[src/rtl/qdec_pkg.sv]
// Shared quadrature definitions: Gray state encodings, direction values and the
// transition classifier used by the decoder (and the matching encoder).
package qdec_pkg;

    typedef enum logic [1:0] {
        S00 = 2'b00,
        S01 = 2'b01,
        S11 = 2'b11,
        S10 = 2'b10
    } qdec_state_e;

    typedef enum logic [1:0] {
        NONE,
        CW,
        CCW,
        ILLEGAL
    } qdec_move_e;

    localparam logic DIR_CW  = 1'b1;
    localparam logic DIR_CCW = 1'b0;

    // Clockwise successor in the 00->01->11->10 cycle.
    function automatic qdec_state_e qdec_cw_next(qdec_state_e s);
        qdec_state_e n;
        case (s)
            S00:     n = S01;
            S01:     n = S11;
            S11:     n = S10;
            default: n = S00;
        endcase
        return n;
    endfunction

    function automatic qdec_move_e qdec_classify(qdec_state_e prev, qdec_state_e cur);
        qdec_move_e m;
        if (cur == prev)                    m = NONE;
        else if (cur == qdec_cw_next(prev)) m = CW;
        else if (prev == qdec_cw_next(cur)) m = CCW;
        else                                m = ILLEGAL;
        return m;
    endfunction

endpackage

[src/rtl/quadrature_decoder_if.sv]
// Encoder-pin and position/status bundle between the quadrature decoder and its user.
interface quadrature_decoder_if #(
    parameter int WIDTH = 16
);
    logic             a_in;
    logic             b_in;
    logic             clear;
    logic [WIDTH-1:0] pos;
    logic             step;
    logic             dir;
    logic             err;
    logic             err_sticky;

    modport master (
        output a_in, b_in, clear,
        input  pos, step, dir, err, err_sticky
    );

    modport slave (
        input  a_in, b_in, clear,
        output pos, step, dir, err, err_sticky
    );
endinterface

[src/rtl/qdec_input_cond.sv]
// One quadrature channel: 2-FF synchronizer, plus a stability filter when
// QDEC_FILTER_EN is defined (level accepted after FILTER_LEN equal samples).
module qdec_input_cond
`ifdef QDEC_FILTER_EN
#(
    parameter int FILTER_LEN = 4
)
`endif
(
    input  logic clk,
    input  logic rst,
    input  logic raw,
    output logic level
);

    logic [1:0] sync_q;

    // NOTE: sequential state uses non-blocking assignments so every flop samples pre-edge values.
    always_ff @(posedge clk or posedge rst) begin
        if (rst) sync_q <= '0;
        else     sync_q <= {sync_q[0], raw};
    end

`ifdef QDEC_FILTER_EN
    localparam int CNT_W = (FILTER_LEN > 1) ? $clog2(FILTER_LEN) : 1;

    logic             level_q;
    logic [CNT_W-1:0] cnt_q;

    // cnt_q counts consecutive samples disagreeing with the accepted level.
    always_ff @(posedge clk or posedge rst) begin
        if (rst) begin
            level_q <= 1'b0;
            cnt_q   <= '0;
        end else if (sync_q[1] == level_q) begin
            cnt_q   <= '0;
        end else if (cnt_q == CNT_W'(FILTER_LEN - 1)) begin
            level_q <= sync_q[1];
            cnt_q   <= '0;
        end else begin
            cnt_q   <= cnt_q + 1'b1;
        end
    end

    assign level = level_q;
`else
    assign level = sync_q[1];
`endif

endmodule

[src/rtl/quadrature_decoder.sv]
// Quadrature A/B receiver: step/dir pulses, wrapping signed position, illegal-jump flags.
// Optional input glitch filter enabled by defining QDEC_FILTER_EN.
module quadrature_decoder
    import qdec_pkg::*;
#(
    parameter int WIDTH      = 16,
    parameter int FILTER_LEN = 4
) (
    input  logic                 clk,
    input  logic                 rst,
    quadrature_decoder_if.slave  bus
);

`ifdef QDEC_FILTER_EN
    localparam bit FILTER_EN = 1'b1;
`else
    localparam bit FILTER_EN = 1'b0;
`endif

    // Priming waits until the synchronizer (and filter) hold real samples, so a level
    // held through reset is not decoded as a jump away from the reset value.
    localparam int WARMUP = 2 + (FILTER_EN ? FILTER_LEN : 0);
    localparam int WARM_W = $clog2(WARMUP + 1);

    logic a_lvl, b_lvl;

`ifdef QDEC_FILTER_EN
    qdec_input_cond #(.FILTER_LEN(FILTER_LEN)) u_cond_a (.clk(clk), .rst(rst), .raw(bus.a_in), .level(a_lvl));
    qdec_input_cond #(.FILTER_LEN(FILTER_LEN)) u_cond_b (.clk(clk), .rst(rst), .raw(bus.b_in), .level(b_lvl));
`else
    qdec_input_cond u_cond_a (.clk(clk), .rst(rst), .raw(bus.a_in), .level(a_lvl));
    qdec_input_cond u_cond_b (.clk(clk), .rst(rst), .raw(bus.b_in), .level(b_lvl));
`endif

    logic [WARM_W-1:0] warm_q;
    logic              primed_q;
    qdec_state_e       prev_q;
    logic [WIDTH-1:0]  pos_q;
    logic              step_q;
    logic              dir_q;
    logic              err_q;
    logic              err_sticky_q;

    qdec_state_e cur;
    qdec_move_e  move;
    logic        warm;
    logic        illegal_now;

    assign cur         = qdec_state_e'({a_lvl, b_lvl});
    assign move        = qdec_classify(prev_q, cur);
    assign warm        = (warm_q == WARM_W'(WARMUP));
    assign illegal_now = warm && primed_q && (move == ILLEGAL);

    always_ff @(posedge clk or posedge rst) begin
        if (rst) begin
            warm_q       <= '0;
            primed_q     <= 1'b0;
            prev_q       <= S00;
            pos_q        <= '0;
            step_q       <= 1'b0;
            dir_q        <= DIR_CCW;
            err_q        <= 1'b0;
            err_sticky_q <= 1'b0;
        end else begin
            step_q <= 1'b0;
            err_q  <= 1'b0;

            if (!warm) begin
                warm_q <= warm_q + 1'b1;
            end else if (!primed_q) begin
                primed_q <= 1'b1;
                prev_q   <= cur;
            end else begin
                // prev follows the input even on an illegal jump so decoding resumes from it.
                prev_q <= cur;
                case (move)
                    CW: begin
                        step_q <= 1'b1;
                        dir_q  <= DIR_CW;
                        pos_q  <= pos_q + 1'b1;
                    end
                    CCW: begin
                        step_q <= 1'b1;
                        dir_q  <= DIR_CCW;
                        pos_q  <= pos_q - 1'b1;
                    end
                    ILLEGAL: err_q <= 1'b1;
                    default: ;
                endcase
            end

            // clear overrides the count; a same-cycle error still sets the sticky flag.
            if (bus.clear) pos_q <= '0;
            err_sticky_q <= (err_sticky_q & ~bus.clear) | illegal_now;
        end
    end

    assign bus.pos        = pos_q;
    assign bus.step       = step_q;
    assign bus.dir        = dir_q;
    assign bus.err        = err_q;
    assign bus.err_sticky = err_sticky_q;

endmodule

[src/flat_wrapper.sv]
// flat-port wrapper written by rule: the top's interface ports become plain ports
module quadrature_decoder_flat import qdec_pkg::*;
#(
    parameter int WIDTH      = 16,
    parameter int FILTER_LEN = 4
)
  (clk, rst, bus_a_in, bus_b_in, bus_clear, bus_pos, bus_step, bus_dir, bus_err, bus_err_sticky);
  quadrature_decoder_if #(.WIDTH(WIDTH)) bus_i ();
  input  logic clk;
  input  logic rst;
  input wire logic [$bits(bus_i.a_in)-1:0] bus_a_in;
  input wire logic [$bits(bus_i.b_in)-1:0] bus_b_in;
  input wire logic [$bits(bus_i.clear)-1:0] bus_clear;
  output wire logic [$bits(bus_i.pos)-1:0] bus_pos;
  output wire logic [$bits(bus_i.step)-1:0] bus_step;
  output wire logic [$bits(bus_i.dir)-1:0] bus_dir;
  output wire logic [$bits(bus_i.err)-1:0] bus_err;
  output wire logic [$bits(bus_i.err_sticky)-1:0] bus_err_sticky;
  assign bus_i.a_in = bus_a_in;
  assign bus_i.b_in = bus_b_in;
  assign bus_i.clear = bus_clear;
  assign bus_pos = bus_i.pos;
  assign bus_step = bus_i.step;
  assign bus_dir = bus_i.dir;
  assign bus_err = bus_i.err;
  assign bus_err_sticky = bus_i.err_sticky;
  quadrature_decoder #(.WIDTH(WIDTH), .FILTER_LEN(FILTER_LEN)) u_core (.clk(clk), .rst(rst), .bus(bus_i));
endmodule
[config.mk]
export PLATFORM = ihp-sg13g2
export DESIGN_NAME = quadrature_decoder_flat
export DESIGN_NICKNAME = d
export VERILOG_FILES = /design/src/rtl/qdec_pkg.sv /design/src/rtl/quadrature_decoder_if.sv /design/src/rtl/qdec_input_cond.sv /design/src/rtl/quadrature_decoder.sv /design/src/flat_wrapper.sv
export SDC_FILE = /design/constraint.sdc
export NUM_CORES = 1
export LEC_CHECK = 0
export ABC_AREA = 0
export BUFFER_PORTS_ARGS = -buffer_cell sg13g2_buf_2
export CAP_MARGIN = 10
export CORE_ASPECT_RATIO = 0.9
export CORE_MARGIN = 20
export CORE_UTILIZATION = 50
export CTS_CLUSTER_DIAMETER = 150
export CTS_CLUSTER_SIZE = 4
export DETAILED_ROUTE_END_ITERATION = 16
export PLACE_DENSITY = 0.81
export SYNTH_ARGS = -nofsm -noshare
export SYNTH_HDL_FRONTEND = slang
export SYNTH_SLANG_ARGS = --single-unit
[constraint.sdc]
create_clock -name clk -period 1.6 [get_ports clk]
set_input_delay 0.08 -clock clk [delete_from_list [all_inputs] [get_ports clk]]
set_output_delay 0.08 -clock clk [all_outputs]
set_load 0.02 [all_outputs]
# Yosys cells after proc, flatten, opt, wreduce, memory -nomap -nowiden
# Cells that the tools add are included.
[totals] input_bits=5 out_inout_bits=20 regBits=29
[op_classes] add_sub_neg=3 bitwise_logic=3 n_reduce_logical=11 n_eq_ne=11 mux=19
[ops] operator="16-bit two-way mux" count=3
[ops] operator="16-bit case mux with 2 select lines" count=1
[ops] operator="16-bit by 1-bit adder with 16-bit output (second input constant)" count=1
[ops] operator="16-bit by 1-bit subtractor with 16-bit output (second input constant)" count=1
[ops] operator="2-bit case mux with 3 select lines" count=2
[ops] operator="2-bit == test (second input constant)" count=5
[ops] operator="2-bit two-way mux" count=5
[ops] operator="1-bit two-way mux" count=7
[ops] operator="2-bit by 1-bit == test with 1-bit output (second input constant)" count=3
[ops] operator="2-bit == test" count=3
[ops] operator="3-bit AND reduction" count=2
[ops] operator="2-bit nonzero test" count=3
[ops] operator="2-bit logical NOT" count=2
[ops] operator="3-bit nonzero test" count=1
[ops] operator="2-bit by 1-bit adder with 2-bit output (second input constant)" count=1
[ops] operator="1-bit logical AND" count=2
[ops] operator="1-bit case mux with 2 select lines" count=1
[ops] operator="2-bit OR reduction" count=1
[ops] operator="1-bit bitwise AND" count=1
[ops] operator="1-bit NOT" count=1
[ops] operator="1-bit bitwise OR" count=1

# Longest topological paths before layout
# Gate-level depths: netlist of the first run.
[depth] ltp_word=15 mapped_depth=7

# By module
# A second synthesis of the first run with hierarchy kept.
[hier_totals] cells_unflattened=177 hier_area_um2=3013.6
[modules_own_cells] mod="quadrature_decoder" cells_each=171 area_each_um2=2803.1 seq_area_each_um2=1224.7 instances=1
[modules_own_cells] mod="qdec_input_cond" cells_each=3 area_each_um2=105.2 seq_area_each_um2=98.0 instances=2

# Worst setup path before layout of the first run
# Ideal clock, no wire load.
[synth_timing] path_kind="register to register" start="register u_core.prev_q[1]" end="register u_core.pos_q[14], in the netlist u_core.bus.pos[14]" path_stages_with_launch=8 n_path_buf=2 arrival_time_ns=1.153 required_time_ns=1.478 synth_period_minus_slack_ns=1.275 path_slack_ns=0.325 cell_sequence="dfrbpq_1 > xnor2_1 > nand2_2 > a21o_1 > buf_8 > buf_16 > a21oi_2 > mux2_1"
[synth_via] elab_chain_cells=11 elab_cells_between_ends=19 classes_between="eq/ne: 7; mux: 9; reduce/logical: 3"
[synth_lines] element="start: declaration" line="quadrature_decoder.sv:37" source="qdec_state_e prev_q;"
[synth_lines] element="start signal: assignment" line="quadrature_decoder.sv:72" source="prev_q <= cur;"
[synth_lines] element="start signal: assignment" line="quadrature_decoder.sv:75" source="prev_q <= cur;"
[synth_lines] element="2-bit == test, or another cell as far along" line="qdec_pkg.sv:25" source="case (s)"
[synth_lines] element="2-bit case mux with 3 select lines" line="qdec_pkg.sv:25"
[synth_lines] element="2-bit two-way mux" line="qdec_pkg.sv:36" source="if (cur == prev) m = NONE;"
[synth_lines] element="2-bit == test" line="qdec_pkg.sv:37" source="else if (cur == qdec_cw_next(prev)) m = CW;"
[synth_lines] element="2-bit two-way mux" line="qdec_pkg.sv:37"
[synth_lines] element="2-bit two-way mux *" line="qdec_pkg.sv:36"
[synth_lines] element="2-bit == test or 2-bit by 1-bit == test with 1-bit output (tied branches)" line="quadrature_decoder.sv:76" source="case (move)"
[synth_lines] element="16-bit case mux with 2 select lines" line="quadrature_decoder.sv:76"
[synth_lines] element="16-bit two-way mux" line="quadrature_decoder.sv:70" source="end else if (!primed_q) begin"
[synth_lines] element="16-bit two-way mux" line="quadrature_decoder.sv:68" source="if (!warm) begin"
[synth_lines] element="16-bit two-way mux" line="quadrature_decoder.sv:93" source="if (bus.clear) pos_q <= '0;"
[synth_lines] element="end signal: assignment" line="quadrature_decoder.sv:80" source="pos_q <= pos_q + 1'b1;"
[synth_lines] element="end signal: assignment" line="quadrature_decoder.sv:85" source="pos_q <= pos_q - 1'b1;"
[synth_lines] element="end: declaration" line="quadrature_decoder.sv:38" source="logic [WIDTH-1:0] pos_q;"
# Mark *: on every way between the ends. The rest lies on a longest branch, timed or not. The select of a mux whose other input is x is not followed.
# A chain may end at the register's enable or synchronous reset.

# Final worst setup path of the first run
[layout_timing] start="register u_core.pos_q[3], in the netlist u_core.bus.pos[3]" end="register u_core.pos_q[14], in the netlist u_core.bus.pos[14]"
[layout_via] elab_chain_cells=5 elab_cells_between_ends=6 classes_between="add/sub: 2; mux: 4"
[layout_lines] element="16-bit by 1-bit subtractor with 16-bit output or 16-bit by 1-bit adder with 16-bit output (tied branches)" line="quadrature_decoder.sv:85, quadrature_decoder.sv:80"
[layout_lines] element="16-bit case mux with 2 select lines *" line="quadrature_decoder.sv:76"
[layout_lines] element="16-bit two-way mux *" line="quadrature_decoder.sv:70"
[layout_lines] element="16-bit two-way mux *" line="quadrature_decoder.sv:68"
[layout_lines] element="16-bit two-way mux *" line="quadrature_decoder.sv:93"
# Marked as above.

==> results.py, run 1 <==
metrics = {
    "route": {
        "vias": 1398,
        "routed_wire_length_per_instance_um": 23.3,
        "avgViaCountPerCell": 6.41,
        "drt_iter0_drc": 110,
        "wirelength_metal2_um": 2550,
        "routed_wirelength_um": 5090,
        "drt_pre_antenna_iters": 4,
        "route.metal4.wl_um": 115,
        "metal3WireLength_um": 2420,
        "drt_drc_violations_left": 0,
        "antenna_left": 0,
    },
    "clock_tree": {
        "htreeDepth": 3,
        "cts_buffer_depth": 2,
        "cts_root_buf": "buf_4",
        "insertion_delay_ps": 230,
        "postCtsResizedCells": 0,
        "clock_transition_at_the_registers_of_the_reported_paths_ps": 50,
        "tritoncts_clock_tree": "done",
        "cts_buffer_count": 9,
        "clock_sink_count": 29,
    },
    "global_route": {
        "global_route.usage.total_pct": 5.56,
        "antenna_found_initial": 0,
        "groute.layer.metal4.usage_pct": 0,
        "grt_overflow": 0,
        "metal2_track_usage_gr_pct": 14.4,
        "first_global_vias": 1335,
        "grt_start_max_net_pins": 9,
        "grt_busiest_layer": "Metal2",
        "grt_util_metal3_pct": 8.57,
        "grt_pass1_wl_um": 8060,
    },
    "timing": {
        "setup_viol_count_final": 0,
        "max_slew_margin_pct": 86.4,
        "post-route-min-period_ps": 1380,
        "number_of_max_fanout_violations_in_the_final_report": 0,
        "setup-tns-final_ps": 0,
        "fin_skew_ps": 10.5,
        "rsz0062_at_grt": "false",
        "timing.final.hold_violations": 0,
        "tightestPinTransition_ps": 341,
        "final.hold.worst_slack_ps": 108,
        "maximum_clock_frequency_mhz": 726,
        "timing_max_transition_violations_final": 0,
        "finalCritPeriodShare_pct": 86.1,
    },
    "floorplanning": {
        "top_level_ports": 25,
        "floorplan.die.height_um": 113,
        "initial_core_util_pct": 53.9,
        "die_width_um": 121,
        "fp-row-count": 18,
        "die_area_sq_mm": 0.0137,
        "core-area_sq_mm": 0.00549,
        "tap_cell_count": 0,
    },
    "placed_design": {
        "buffer_ports.inserted": 24,
        "place.gp.congestion": 0.493,
        "dpl.hpwl_um": 3860,
    },
    "yosys": {
        "synth-seq-cells": 29,
        "synth.distinct_cells": 29,
        "syn_area_sq_mm": 0.00296,
        "synth.yosys.seq_area_share_pct": 48.0,
        "netlist_instances": 171,
        "syn-num-nets": 176,
        "syn-mean-instance-area_sq_um": 17.3,
        "synth.yosys.warnings": 1,
    },
    "power_and_ir_drop": {
        "post-layout-total-power_mw": 1.84,
        "p_sw_share_pct": 23.3,
        "internal_power_mw": 1.41,
        "clock_power_share_pct": 21.4,
        "seq_power_share_pct": 60.5,
        "net-switching-power_uw": 430,
        "pwr-share-comb_pct": 18.1,
        "ir_drop_mv": 4.16,
        "static-leakage-power_nw": 150,
        "power_density_mw_per_mm2": 548,
    },
    "finish": {
        "drive_gt1_share_pct": 18.3,
        "antennaDiodeCount": 0,
        "final_net_count": 222,
        "seq_area_sq_mm": 0.00142,
        "synthToLayoutAreaGrowth_pct": 13.9,
        "multiInputGateArea_sq_mm": 0.00139,
        "fillerInstances": 288,
    },
    "setup_path": {
        "worstPathArrival_ps": 1480,
        "crit_chain": "nand4_1, nor4_1, nand3_1, a21oi_2, mux2_1",
        "cp_max_fo": 6,
        "element_type_at_the_critical_path_end": "register",
        "crit_path_max_incr_delay_ps": 350,
        "startpoint_type": "register",
        "crit_path_class": "register to register",
        "timing.critical_path.slowest_stage_cell": "nor4_1",
        "cp_data_required_time_ps": 1710,
    },
    "min_path": {
        "hold_path.class": "input port to register",
    },
    "outcome": {
        "status": "complete, no violations",
    },
    "job": {
        "cap_viol_max_count": 0,
    },
}
flip-flops by register name, summed over array words and instances (netlist names):
| register | cells |
|---|---|
| u_core.bus.dir | 1 |
| u_core.bus.pos | 16 |
| u_core.bus.err | 1 |
| u_core.prev_q | 2 |
| u_core.u_cond_a.sync_q | 2 |
| u_core.primed_q | 1 |
| u_core.warm_q | 2 |
| u_core.bus.step | 1 |
| u_core.bus.err_sticky | 1 |
| u_core.u_cond_b.sync_q | 2 |
layout make-up:
type                       count  share of cell area (%)
clock buffer                   9                    3.88
timing repair buffer          43                    11.2
inverter                       6                    1.13
clock inverter                 3                   0.485
sequential                    29                    42.2
multi-input combinational    128                    41.2
critical path, delay by kind of cell (launching register included):
family	cells	cell delay [ps]
AO/OA/AOI/OAI	1	100
flip-flops	1	250
multiplexers	1	160
AND/OR/NAND/NOR	3	730
layout by cell type, fill, tap and decap left out, drive strengths merged:
cell	synthesis	layout
xnor2	7	7
mux2	9	9
a22oi	5	5
or3	6	6
xor2	4	4
nor4	3	3
o21ai	11	11
nand4	5	5
buf	8	50
nand3	5	5
inv	6	9
nand2	5	5
nand2b	4	4
a21oi	15	15
and2	3	3
nor3	9	9
a221oi	1	1
dfrbpq	29	29
and4	5	5
dlygate4sd3	0	2
nor2b	7	7
nor2	18	18
and3	3	3
a21o	1	1
nand3b	2	2
Yosys cell counts:
| cell type | number | area, sq um |
|---|---|---|
| a21o_1 | 1 | 12.7 |
| a21oi_1 | 11 | 99.8 |
| a21oi_2 | 4 | 58.1 |
| a221oi_1 | 1 | 14.5 |
| a22oi_1 | 5 | 54.2 |
| and2_1 | 3 | 27.2 |
| and3_1 | 3 | 38.1 |
| and4_1 | 5 | 72.6 |
| buf_1 | 6 | 43.5 |
| buf_16 | 1 | 45.4 |
| buf_8 | 1 | 23.6 |
| dfrbpq_1 | 29 | 1420 |
| inv_1 | 5 | 27.2 |
| inv_4 | 1 | 10.9 |
| mux2_1 | 9 | 163 |
| nand2_1 | 4 | 29.0 |
| nand2_2 | 1 | 10.9 |
| nand2b_1 | 4 | 36.3 |
| nand3_1 | 5 | 45.4 |
| nand3b_1 | 2 | 25.4 |
| nand4_1 | 5 | 54.4 |
| nor2_1 | 18 | 131 |
| nor2b_1 | 7 | 63.5 |
| nor3_1 | 9 | 81.6 |
| nor4_1 | 3 | 32.7 |
| o21ai_1 | 11 | 99.8 |
| or3_1 | 6 | 76.2 |
| xnor2_1 | 7 | 102 |
| xor2_1 | 4 | 58.1 |
power by group through the flow:
stage / sequential, mW / clock [mW] / combinational (mW)
after floorplan: 1.15 / 0 / 0.218
after global placement: 1.12 / 0 / 0.325
after global routing: 1.12 / 0.438 / 0.364
after detailed placement: 1.13 / 0 / 0.330
final: 1.12 / 0.394 / 0.335
after CTS: 1.11 / 0.402 / 0.336
per-stage QoR:
step / setup slack (ps) / cells / util [%] / instance area (sq um)
after floorplan: 325 / 171 / - / 2960
after global placement: 313 / 204 / 58.1 / 3190
after detailed placement: 243 / 204 / 58.1 / 3190
after CTS: 229 / 218 / 61.4 / 3370
after global routing: 146 / 218 / 61.4 / 3370
final: 222 / 218 / 61.4 / 3370
timing repair:
item                                   4_1_cts  5_1_grt
setup buffers                                0        0
endpoints found under the hold margin        2        0
hold buffers                                 2        0
layer usage:
layer | vias to the layer above | part of all wire [%]
Metal3 | 34 | 48
Metal4 | 0 | 2.3
Metal2 | 641 | 50
Metal1 | 723 | -
Metal5 | - | 0
logic make-up after synthesis:
| family | Yosys count | share of synthesized area [%] |
|---|---|---|
| mux | 9 | 5.52 |
| flops | 29 | 48.0 |
| simple gates | 75 | 24.5 |
| buf+inv | 14 | 5.09 |
| xor+xnor | 11 | 5.40 |
| compound gates | 33 | 11.5 |
worst paths after layout:
| kind | from | to | slack, ps | cells after the start |
|---|---|---|---|---|
| setup / recovery | u_core.bus.pos[3] | u_core.bus.pos[14] | 220 | 5 |
| hold / removal | bus_clear | u_core.bus.pos[4] | 110 | 3 |
| setup reg to reg | u_core.bus.pos[3] | u_core.bus.pos[14] | 220 | 5 |
| hold reg to reg | u_core.u_cond_a.sync_q[0] | u_core.u_cond_a.sync_q[1] | 200 | 0 |
| max in group asynchronous | rst | u_core.bus.pos[7] | 1110 | 3 |
| min in group asynchronous | rst | u_core.bus.pos[2] | 180 | 2 |
No activity file was read; power rests on OpenSTA's default activity.
==> inputs of run 2 (changes only) <==
--- a/config.mk
+++ b/config.mk
@@ -9,7 +9,7 @@
 export BUFFER_PORTS_ARGS = -buffer_cell sg13g2_buf_2
 export CAP_MARGIN = 10
 export CORE_ASPECT_RATIO = 0.9
-export CORE_MARGIN = 20
+export CORE_MARGIN = 22
 export CORE_UTILIZATION = 50
 export CTS_CLUSTER_DIAMETER = 150
 export CTS_CLUSTER_SIZE = 4
==> run 2 against run 1 <==
- worst setup slack lost 0.55 ps
- power shrank 0.87%
- first-iteration DRC count grew 16%
- utilization shrank 3.3 points
- worst hold slack lost 13 ps
- sequential cell count is the same
- critical path depth is the same
- final area shrank 0.16%
- critical path type unchanged
==> results.py, run 2 (synthesis gave the netlist of run 1 again) <==
metrics = {
    "min_path": {
        "hold_path.class": "input port to register",
        "min_delay_path_depth": 3,
        "timing.hold.worst_endpoint": "u_core.bus.pos[15]",
        "timing.hold.worst.start": "bus_clear",
    },
    "timing": {
        "post-route-min-period_ps": 1380,
        "timing_max_transition_violations_final": 0,
        "finalCritPeriodShare_pct": 86.1,
        "maximum_clock_frequency_mhz": 726,
        "fin_skew_ps": 3.66,
        "max_slew_margin_pct": 86.2,
        "setup-tns-final_ps": 0,
        "setup_viol_count_final": 0,
        "number_of_max_fanout_violations_in_the_final_report": 0,
        "timing.final.hold_violations": 0,
        "rsz0062_at_grt": "false",
        "tightestPinTransition_ps": 346,
        "post-route-worst-setup-slack_ps": 222,
    },
    "clock_tree": {
        "postCtsResizedCells": 0,
        "insertion_delay_ps": 220,
        "clock_transition_at_the_registers_of_the_reported_paths_ps": 40,
        "cts_buffer_depth": 2,
        "htreeDepth": 3,
        "post-cts-setup-buffer-count": 0,
        "hold_buffers": 2,
        "cts_root_buf": "buf_4",
        "clock_sink_count": 29,
        "tritoncts_clock_tree": "done",
        "cts_buffer_count": 9,
    },
    "route": {
        "route.metal4.wl_um": 394,
        "routed_wire_length_per_instance_um": 23.2,
        "drt_drc_violations_left": 0,
        "wirelength_metal2_um": 2470,
        "antenna_left": 0,
        "vias": 1404,
        "avgViaCountPerCell": 6.47,
        "routed_wirelength_um": 5050,
        "drt_iter0_drc": 128,
        "drt_pre_antenna_iters": 4,
        "metal3WireLength_um": 2180,
    },
    "job": {
        "cap_viol_max_count": 0,
    },
    "finish": {
        "fillerInstances": 304,
        "finalNonFillerCells": 217,
        "drive_gt1_share_pct": 18.9,
        "seq_area_sq_mm": 0.00142,
        "largest_reg_flops": 16,
        "most-common-layout-cells": "29 x dfrbpq_1, 26 x buf_2, 18 x nor2_1",
        "most_common_cell_after_layout_fill_and_taps_aside": "dfrbpq_1",
        "synthToLayoutAreaGrowth_pct": 13.7,
        "antennaDiodeCount": 0,
        "final_net_count": 221,
        "multiInputGateArea_sq_mm": 0.00139,
        "final_util_pct": 58.1,
    },
    "floorplanning": {
        "die_width_um": 125,
        "core-area_sq_mm": 0.00579,
        "fp-row-count": 19,
        "die_area_sq_mm": 0.0146,
        "tap_cell_count": 0,
        "floorplan.die.height_um": 117,
        "top_level_ports": 25,
        "initial_core_util_pct": 51.1,
    },
    "setup_path": {
        "timing.rr.start": "u_core.bus.pos[0]",
        "reg2reg_slack_ps": 220,
        "element_type_at_the_critical_path_end": "register",
        "worstPathArrival_ps": 1480,
        "cp_data_required_time_ps": 1700,
        "startpoint_type": "register",
        "crit-reg2reg-capture": "u_core.bus.pos[14]",
        "crit_path_class": "register to register",
        "cp_max_fo": 8,
        "timing.reg2reg.worst_path_depth": 5,
    },
    "global_route": {
        "global_route.usage.total_pct": 5.09,
        "first_global_vias": 1351,
        "grt_pass1_wl_um": 8100,
        "grt_start_max_net_pins": 9,
        "grt_overflow": 0,
        "antenna_found_initial": 0,
    },
    "placed_design": {
        "place_inst": 203,
        "buffer_ports.inserted": 24,
        "place_ws_ps": 231,
        "place.gp.congestion": 0.505,
        "dpl.hpwl_um": 3850,
    },
    "power_and_ir_drop": {
        "static-leakage-power_nw": 171,
        "ir_drop_mv": 4.47,
        "power_density_mw_per_mm2": 544,
        "post-layout-total-power_mw": 1.83,
    },
    "outcome": {
        "status": "complete, no violations",
    },
}
## run 2: changes by cell type in the layout (fill, tap and decap cells not counted), sizes merged
| cell | delta |
|---|---|
| buf | -1 |
## run 2: area by class of cell
type                    instances  area share [%]
clock buffers                   9            3.89
clock inverters                 3           0.486
inverters                       6            1.13
multi-input cells             128            41.2
repair buffers                 42            11.0
flip-flops and latches         29            42.3
## run 2: how the worst max path moves through the flow
| stage | from | cells after the start | end | slack, ps |
|---|---|---|---|---|
| CTS | u_core.bus.pos[0] | 5 | u_core.bus.pos[14] | 240 |
| global placement | u_core.bus.pos[3] | 5 | u_core.bus.pos[14] | 270 |
| detailed placement | u_core.bus.pos[0] | 5 | u_core.bus.pos[14] | 230 |
| finish | u_core.bus.pos[0] | 5 | u_core.bus.pos[14] | 220 |
| floorplan | u_core.prev_q[1] | 7 | u_core.bus.pos[14] | 330 |
| global route | u_core.bus.pos[1] | 5 | u_core.bus.pos[14] | 130 |
## run 2: stage by stage
stage | hold slack (ps) | area, sq um
after global routing | 71.8 | 3360
after CTS | 81.9 | 3360
after detailed placement | 172 | 3180
final | 95.0 | 3360
after global placement | 171 | 3180
after floorplan | 112 | 2960
## run 2: worst max-delay path: stages, from the launching register on
cell and delay (ps):
dfrbpq_1 270, nand4_1 210, nor4_1 360, nand3_1 180, a21oi_2 100, mux2_1 160
## run 2: report_power, final
part | internal [mW] | switching, mW
logic | 0.144 | 0.187
registers | 1.06 | 0.0555
clock network | 0.211 | 0.172
total | 1.41 | 0.415
## run 2: layer usage
metal | track usage (%) | share of wire (%) | up-vias
Metal5 | 0 | 0 | -
Metal4 | 0.161 | 7.8 | 0
Metal2 | 12.8 | 49 | 610
Metal3 | 7.99 | 43 | 73
Metal1 | - | - | 721
==> inputs of run 3 (changes only) <==
--- a/config.mk
+++ b/config.mk
@@ -17,4 +17,5 @@
 export PLACE_DENSITY = 0.81
 export SYNTH_ARGS = -nofsm -noshare
 export SYNTH_HDL_FRONTEND = slang
+export SYNTH_HIERARCHICAL = 1
 export SYNTH_SLANG_ARGS = --single-unit
==> run 3 against run 2 <==
- sequential share of layout area fell by 0.50 points
- final area rose by 1.2%
- power rose by 1.6%
- register-to-register slack got worse by 90 ps
- critical path depth rose by 1
- synthesized area rose by 1.9%
- cell count rose by 0.92%
- synthesized cell count rose by 3.5%
- critical path type unchanged
- critical endpoint is now u_core/bus.pos[14]
- largest cell class is now multi-input gates
==> results.py, run 3 <==
metrics = {
    "outcome": {
        "status": "complete, no violations",
    },
    "placed_design": {
        "buffer_ports.inserted": 24,
        "place_ws_ps": 154,
        "place.gp.congestion": 0.488,
        "placedInstanceArea_sq_mm": 0.00322,
        "dpl.hpwl_um": 4010,
    },
    "power_and_ir_drop": {
        "ir_drop_mv": 4.57,
        "pwr-share-comb_pct": 19.2,
        "net-switching-power_uw": 428,
        "seq_power_share_pct": 59.9,
        "p_sw_share_pct": 23.0,
        "post-layout-total-power_mw": 1.86,
        "power_density_mw_per_mm2": 546,
        "static-leakage-power_nw": 168,
        "clock_power_share_pct": 21.0,
        "internal_power_mw": 1.43,
    },
    "finish": {
        "drive_gt1_share_pct": 22.4,
        "most_common_cell_after_layout_fill_and_taps_aside": "dfrbpq_1",
        "final_area_sq_mm": 0.00340,
        "antennaDiodeCount": 0,
        "final_net_count": 223,
        "largest_reg_flops": 16,
        "final_util_pct": 58.0,
        "most-common-layout-cells": "29 x dfrbpq_1, 25 x buf_2, 24 x nor2_1",
        "synthToLayoutAreaGrowth_pct": 12.9,
    },
    "yosys": {
        "yosys.area_share.simple_pct": 26.2,
        "combinational_family_with_the_most_area_after_synthesis": "simple AND/OR/NAND/NOR gates",
        "complex_gate_fraction_of_the_synthesized_area_pct": 9.75,
        "syn-num-nets": 182,
        "synth.yosys.warnings": 6,
        "yosys-mux-area-fraction_pct": 7.89,
        "post-synth-top-count-cell": "dfrbpq_1",
        "synth_top_area_cell": "dfrbpq_1",
        "ys.flop_type": "dfrbpq_1",
        "netlist_instances": 177,
        "synth.distinct_cells": 35,
        "synth-seq-cells": 29,
        "yosys.area.top_type_share_pct": 47.1,
        "synth_xor_area_share_pct": 4.82,
        "synth.yosys.seq_area_share_pct": 47.1,
        "synth_area_leaders": "dfrbpq_1 47%, mux2_1 7.2%, nor2_1 5.8%",
        "syn-mean-instance-area_sq_um": 17.0,
        "syn_area_sq_mm": 0.00301,
        "synth.top_cells.by_count": "29 x dfrbpq_1, 24 x nor2_1, 12 x mux2_1",
    },
    "clock_tree": {
        "insertion_delay_ps": 220,
        "clock_transition_at_the_registers_of_the_reported_paths_ps": 40,
        "tritoncts_clock_tree": "done",
        "cts_root_buf": "buf_4",
        "cts_buffer_depth": 2,
        "postCtsResizedCells": 0,
        "post-cts-setup-buffer-count": 0,
        "clock_sink_count": 29,
        "cts_buffer_count": 9,
        "htreeDepth": 3,
    },
    "route": {
        "drt_pre_antenna_iters": 4,
        "vias": 1363,
        "routed_wirelength_um": 5150,
        "routed_wire_length_per_instance_um": 23.5,
        "avgViaCountPerCell": 6.22,
        "drt_iter0_drc": 123,
        "antenna_left": 0,
        "drt_drc_violations_left": 0,
    },
    "setup_path": {
        "setup.worst_path.end": "u_core/bus.pos[14]",
        "crit_path_class": "register to register",
        "reg2reg_slack_ps": 130,
        "cp_data_required_time_ps": 1700,
        "timing.reg2reg.worst_path_depth": 6,
        "crit-reg2reg-capture": "u_core/bus.pos[14]",
        "element_type_at_the_critical_path_end": "register",
        "startpoint_type": "register",
        "cp-startpoint": "u_core/prev_q[0]",
        "cp_max_fo": 8,
        "worstPathArrival_ps": 1570,
        "timing.rr.start": "u_core/prev_q[0]",
    },
    "global_route": {
        "antenna_found_initial": 0,
        "grt_overflow": 0,
        "grt_pass1_wl_um": 8500,
        "grt_start_max_net_pins": 9,
        "global_route.usage.total_pct": 5.23,
        "first_global_vias": 1358,
    },
    "timing": {
        "rsz0062_at_grt": "false",
        "setup_viol_count_final": 0,
        "max_slew_margin_pct": 86.5,
        "setup-tns-final_ps": 0,
        "post-route-min-period_ps": 1470,
        "post-route-worst-setup-slack_ps": 135,
        "fin_skew_ps": 6.09,
        "timing_max_transition_violations_final": 0,
        "timing.final.hold_violations": 0,
        "finalCritPeriodShare_pct": 91.6,
        "tightestPinTransition_ps": 340,
        "maximum_clock_frequency_mhz": 682,
        "number_of_max_fanout_violations_in_the_final_report": 0,
    },
    "floorplanning": {
        "initial_core_util_pct": 51.4,
        "core-area_sq_mm": 0.00586,
        "top_level_ports": 25,
        "floorplan.die.height_um": 118,
        "tap_cell_count": 0,
        "die_width_um": 126,
        "die_area_sq_mm": 0.0148,
        "fp-row-count": 19,
    },
    "min_path": {
        "hold_path.class": "input port to register",
    },
    "job": {
        "cap_viol_max_count": 0,
    },
}
==> run 3: cell types whose count changed after synthesis, sizes merged, moves of 2 or more <==
cell	change
a21oi	-2
and4	-5
buf	-2
mux2	+4
nand2	+4
nand2b	-2
nand3	+4
nor2	+6
nor2b	+4
nor3	-5
nor4	+2
o21ai	-3
or2	+5
==> run 3: timing repair <==
| action | in CTS | in global routing |
|---|---|---|
| endpoints found under the setup margin | 0 | 0 |
| hold buffers | 2 | 0 |
| hold endpoints to repair | 2 | 0 |
==> run 3: cell type report <==
type                            instances  area (sq um)
Fill cell                             332          2460
Multi-Input combinational cell        136          1470
Sequential cell                        29          1420
Timing Repair Buffer                   37           332
Clock buffer                            9           131
Inverter                                5          36.3
Clock inverter                          3          16.3
==> run 3: worst max-delay path: stages (launching register included) <==
cell and delay (ps):
dfrbpq_1 240, xor2_1 270, nand2_2 100, buf_1 160
nor4_1 260, a21oi_1 150, mux2_1 150
==> run 3: how the worst min path moves through the flow <==
stage               startpoint                         to  slack (ps)  cells past startpoint
floorplan             bus_a_in  u_core/u_cond_a/sync_q[0]         110                      0
global placement      bus_b_in  u_core/u_cond_b/sync_q[0]         170                      1
detailed placement    bus_a_in  u_core/u_cond_a/sync_q[0]         170                      1
CTS                  bus_clear         u_core/bus.pos[11]          30                      2
global route         bus_clear         u_core/bus.pos[11]          30                      2
finish               bus_clear         u_core/bus.pos[11]          40                      2
==> run 3: metrics by stage <==
| stage | hold slack [ps] | cells |
|---|---|---|
| floorplan | 112 | 177 |
| global placement | 172 | 205 |
| detailed placement | 171 | 205 |
| CTS | 33.3 | 219 |
| global route | 32.7 | 219 |
| finish | 36.5 | 219 |
==> run 3: cells by family (layout without fill, tap and decap cells) <==
family          Yosys count  count (layout)
mux                      13              13
xor+xnor                 10              10
compound gates           27              27
simple gates             86              86
buf+inv                  12              54
flops                    29              29
==> run 3: power by group through the flow <==
| stage | Clock [mW] | Sequential (mW) | Combinational [mW] |
|---|---|---|---|
| finish | 0.389 | 1.11 | 0.356 |
| global route | 0.432 | 1.12 | 0.392 |
| CTS | 0.403 | 1.11 | 0.360 |
| detailed placement | 0 | 1.12 | 0.356 |
| global placement | 0 | 1.12 | 0.347 |
| floorplan | 0 | 1.15 | 0.231 |
==> run 3: routing by layer <==
layer | global-route usage, % | wire [um] | vias to the layer above
Metal5 | 0 | 0 | -
Metal4 | 0.127 | 128 | 0
Metal3 | 8.16 | 2350 | 38
Metal2 | 13.3 | 2670 | 601
Metal1 | - | - | 724
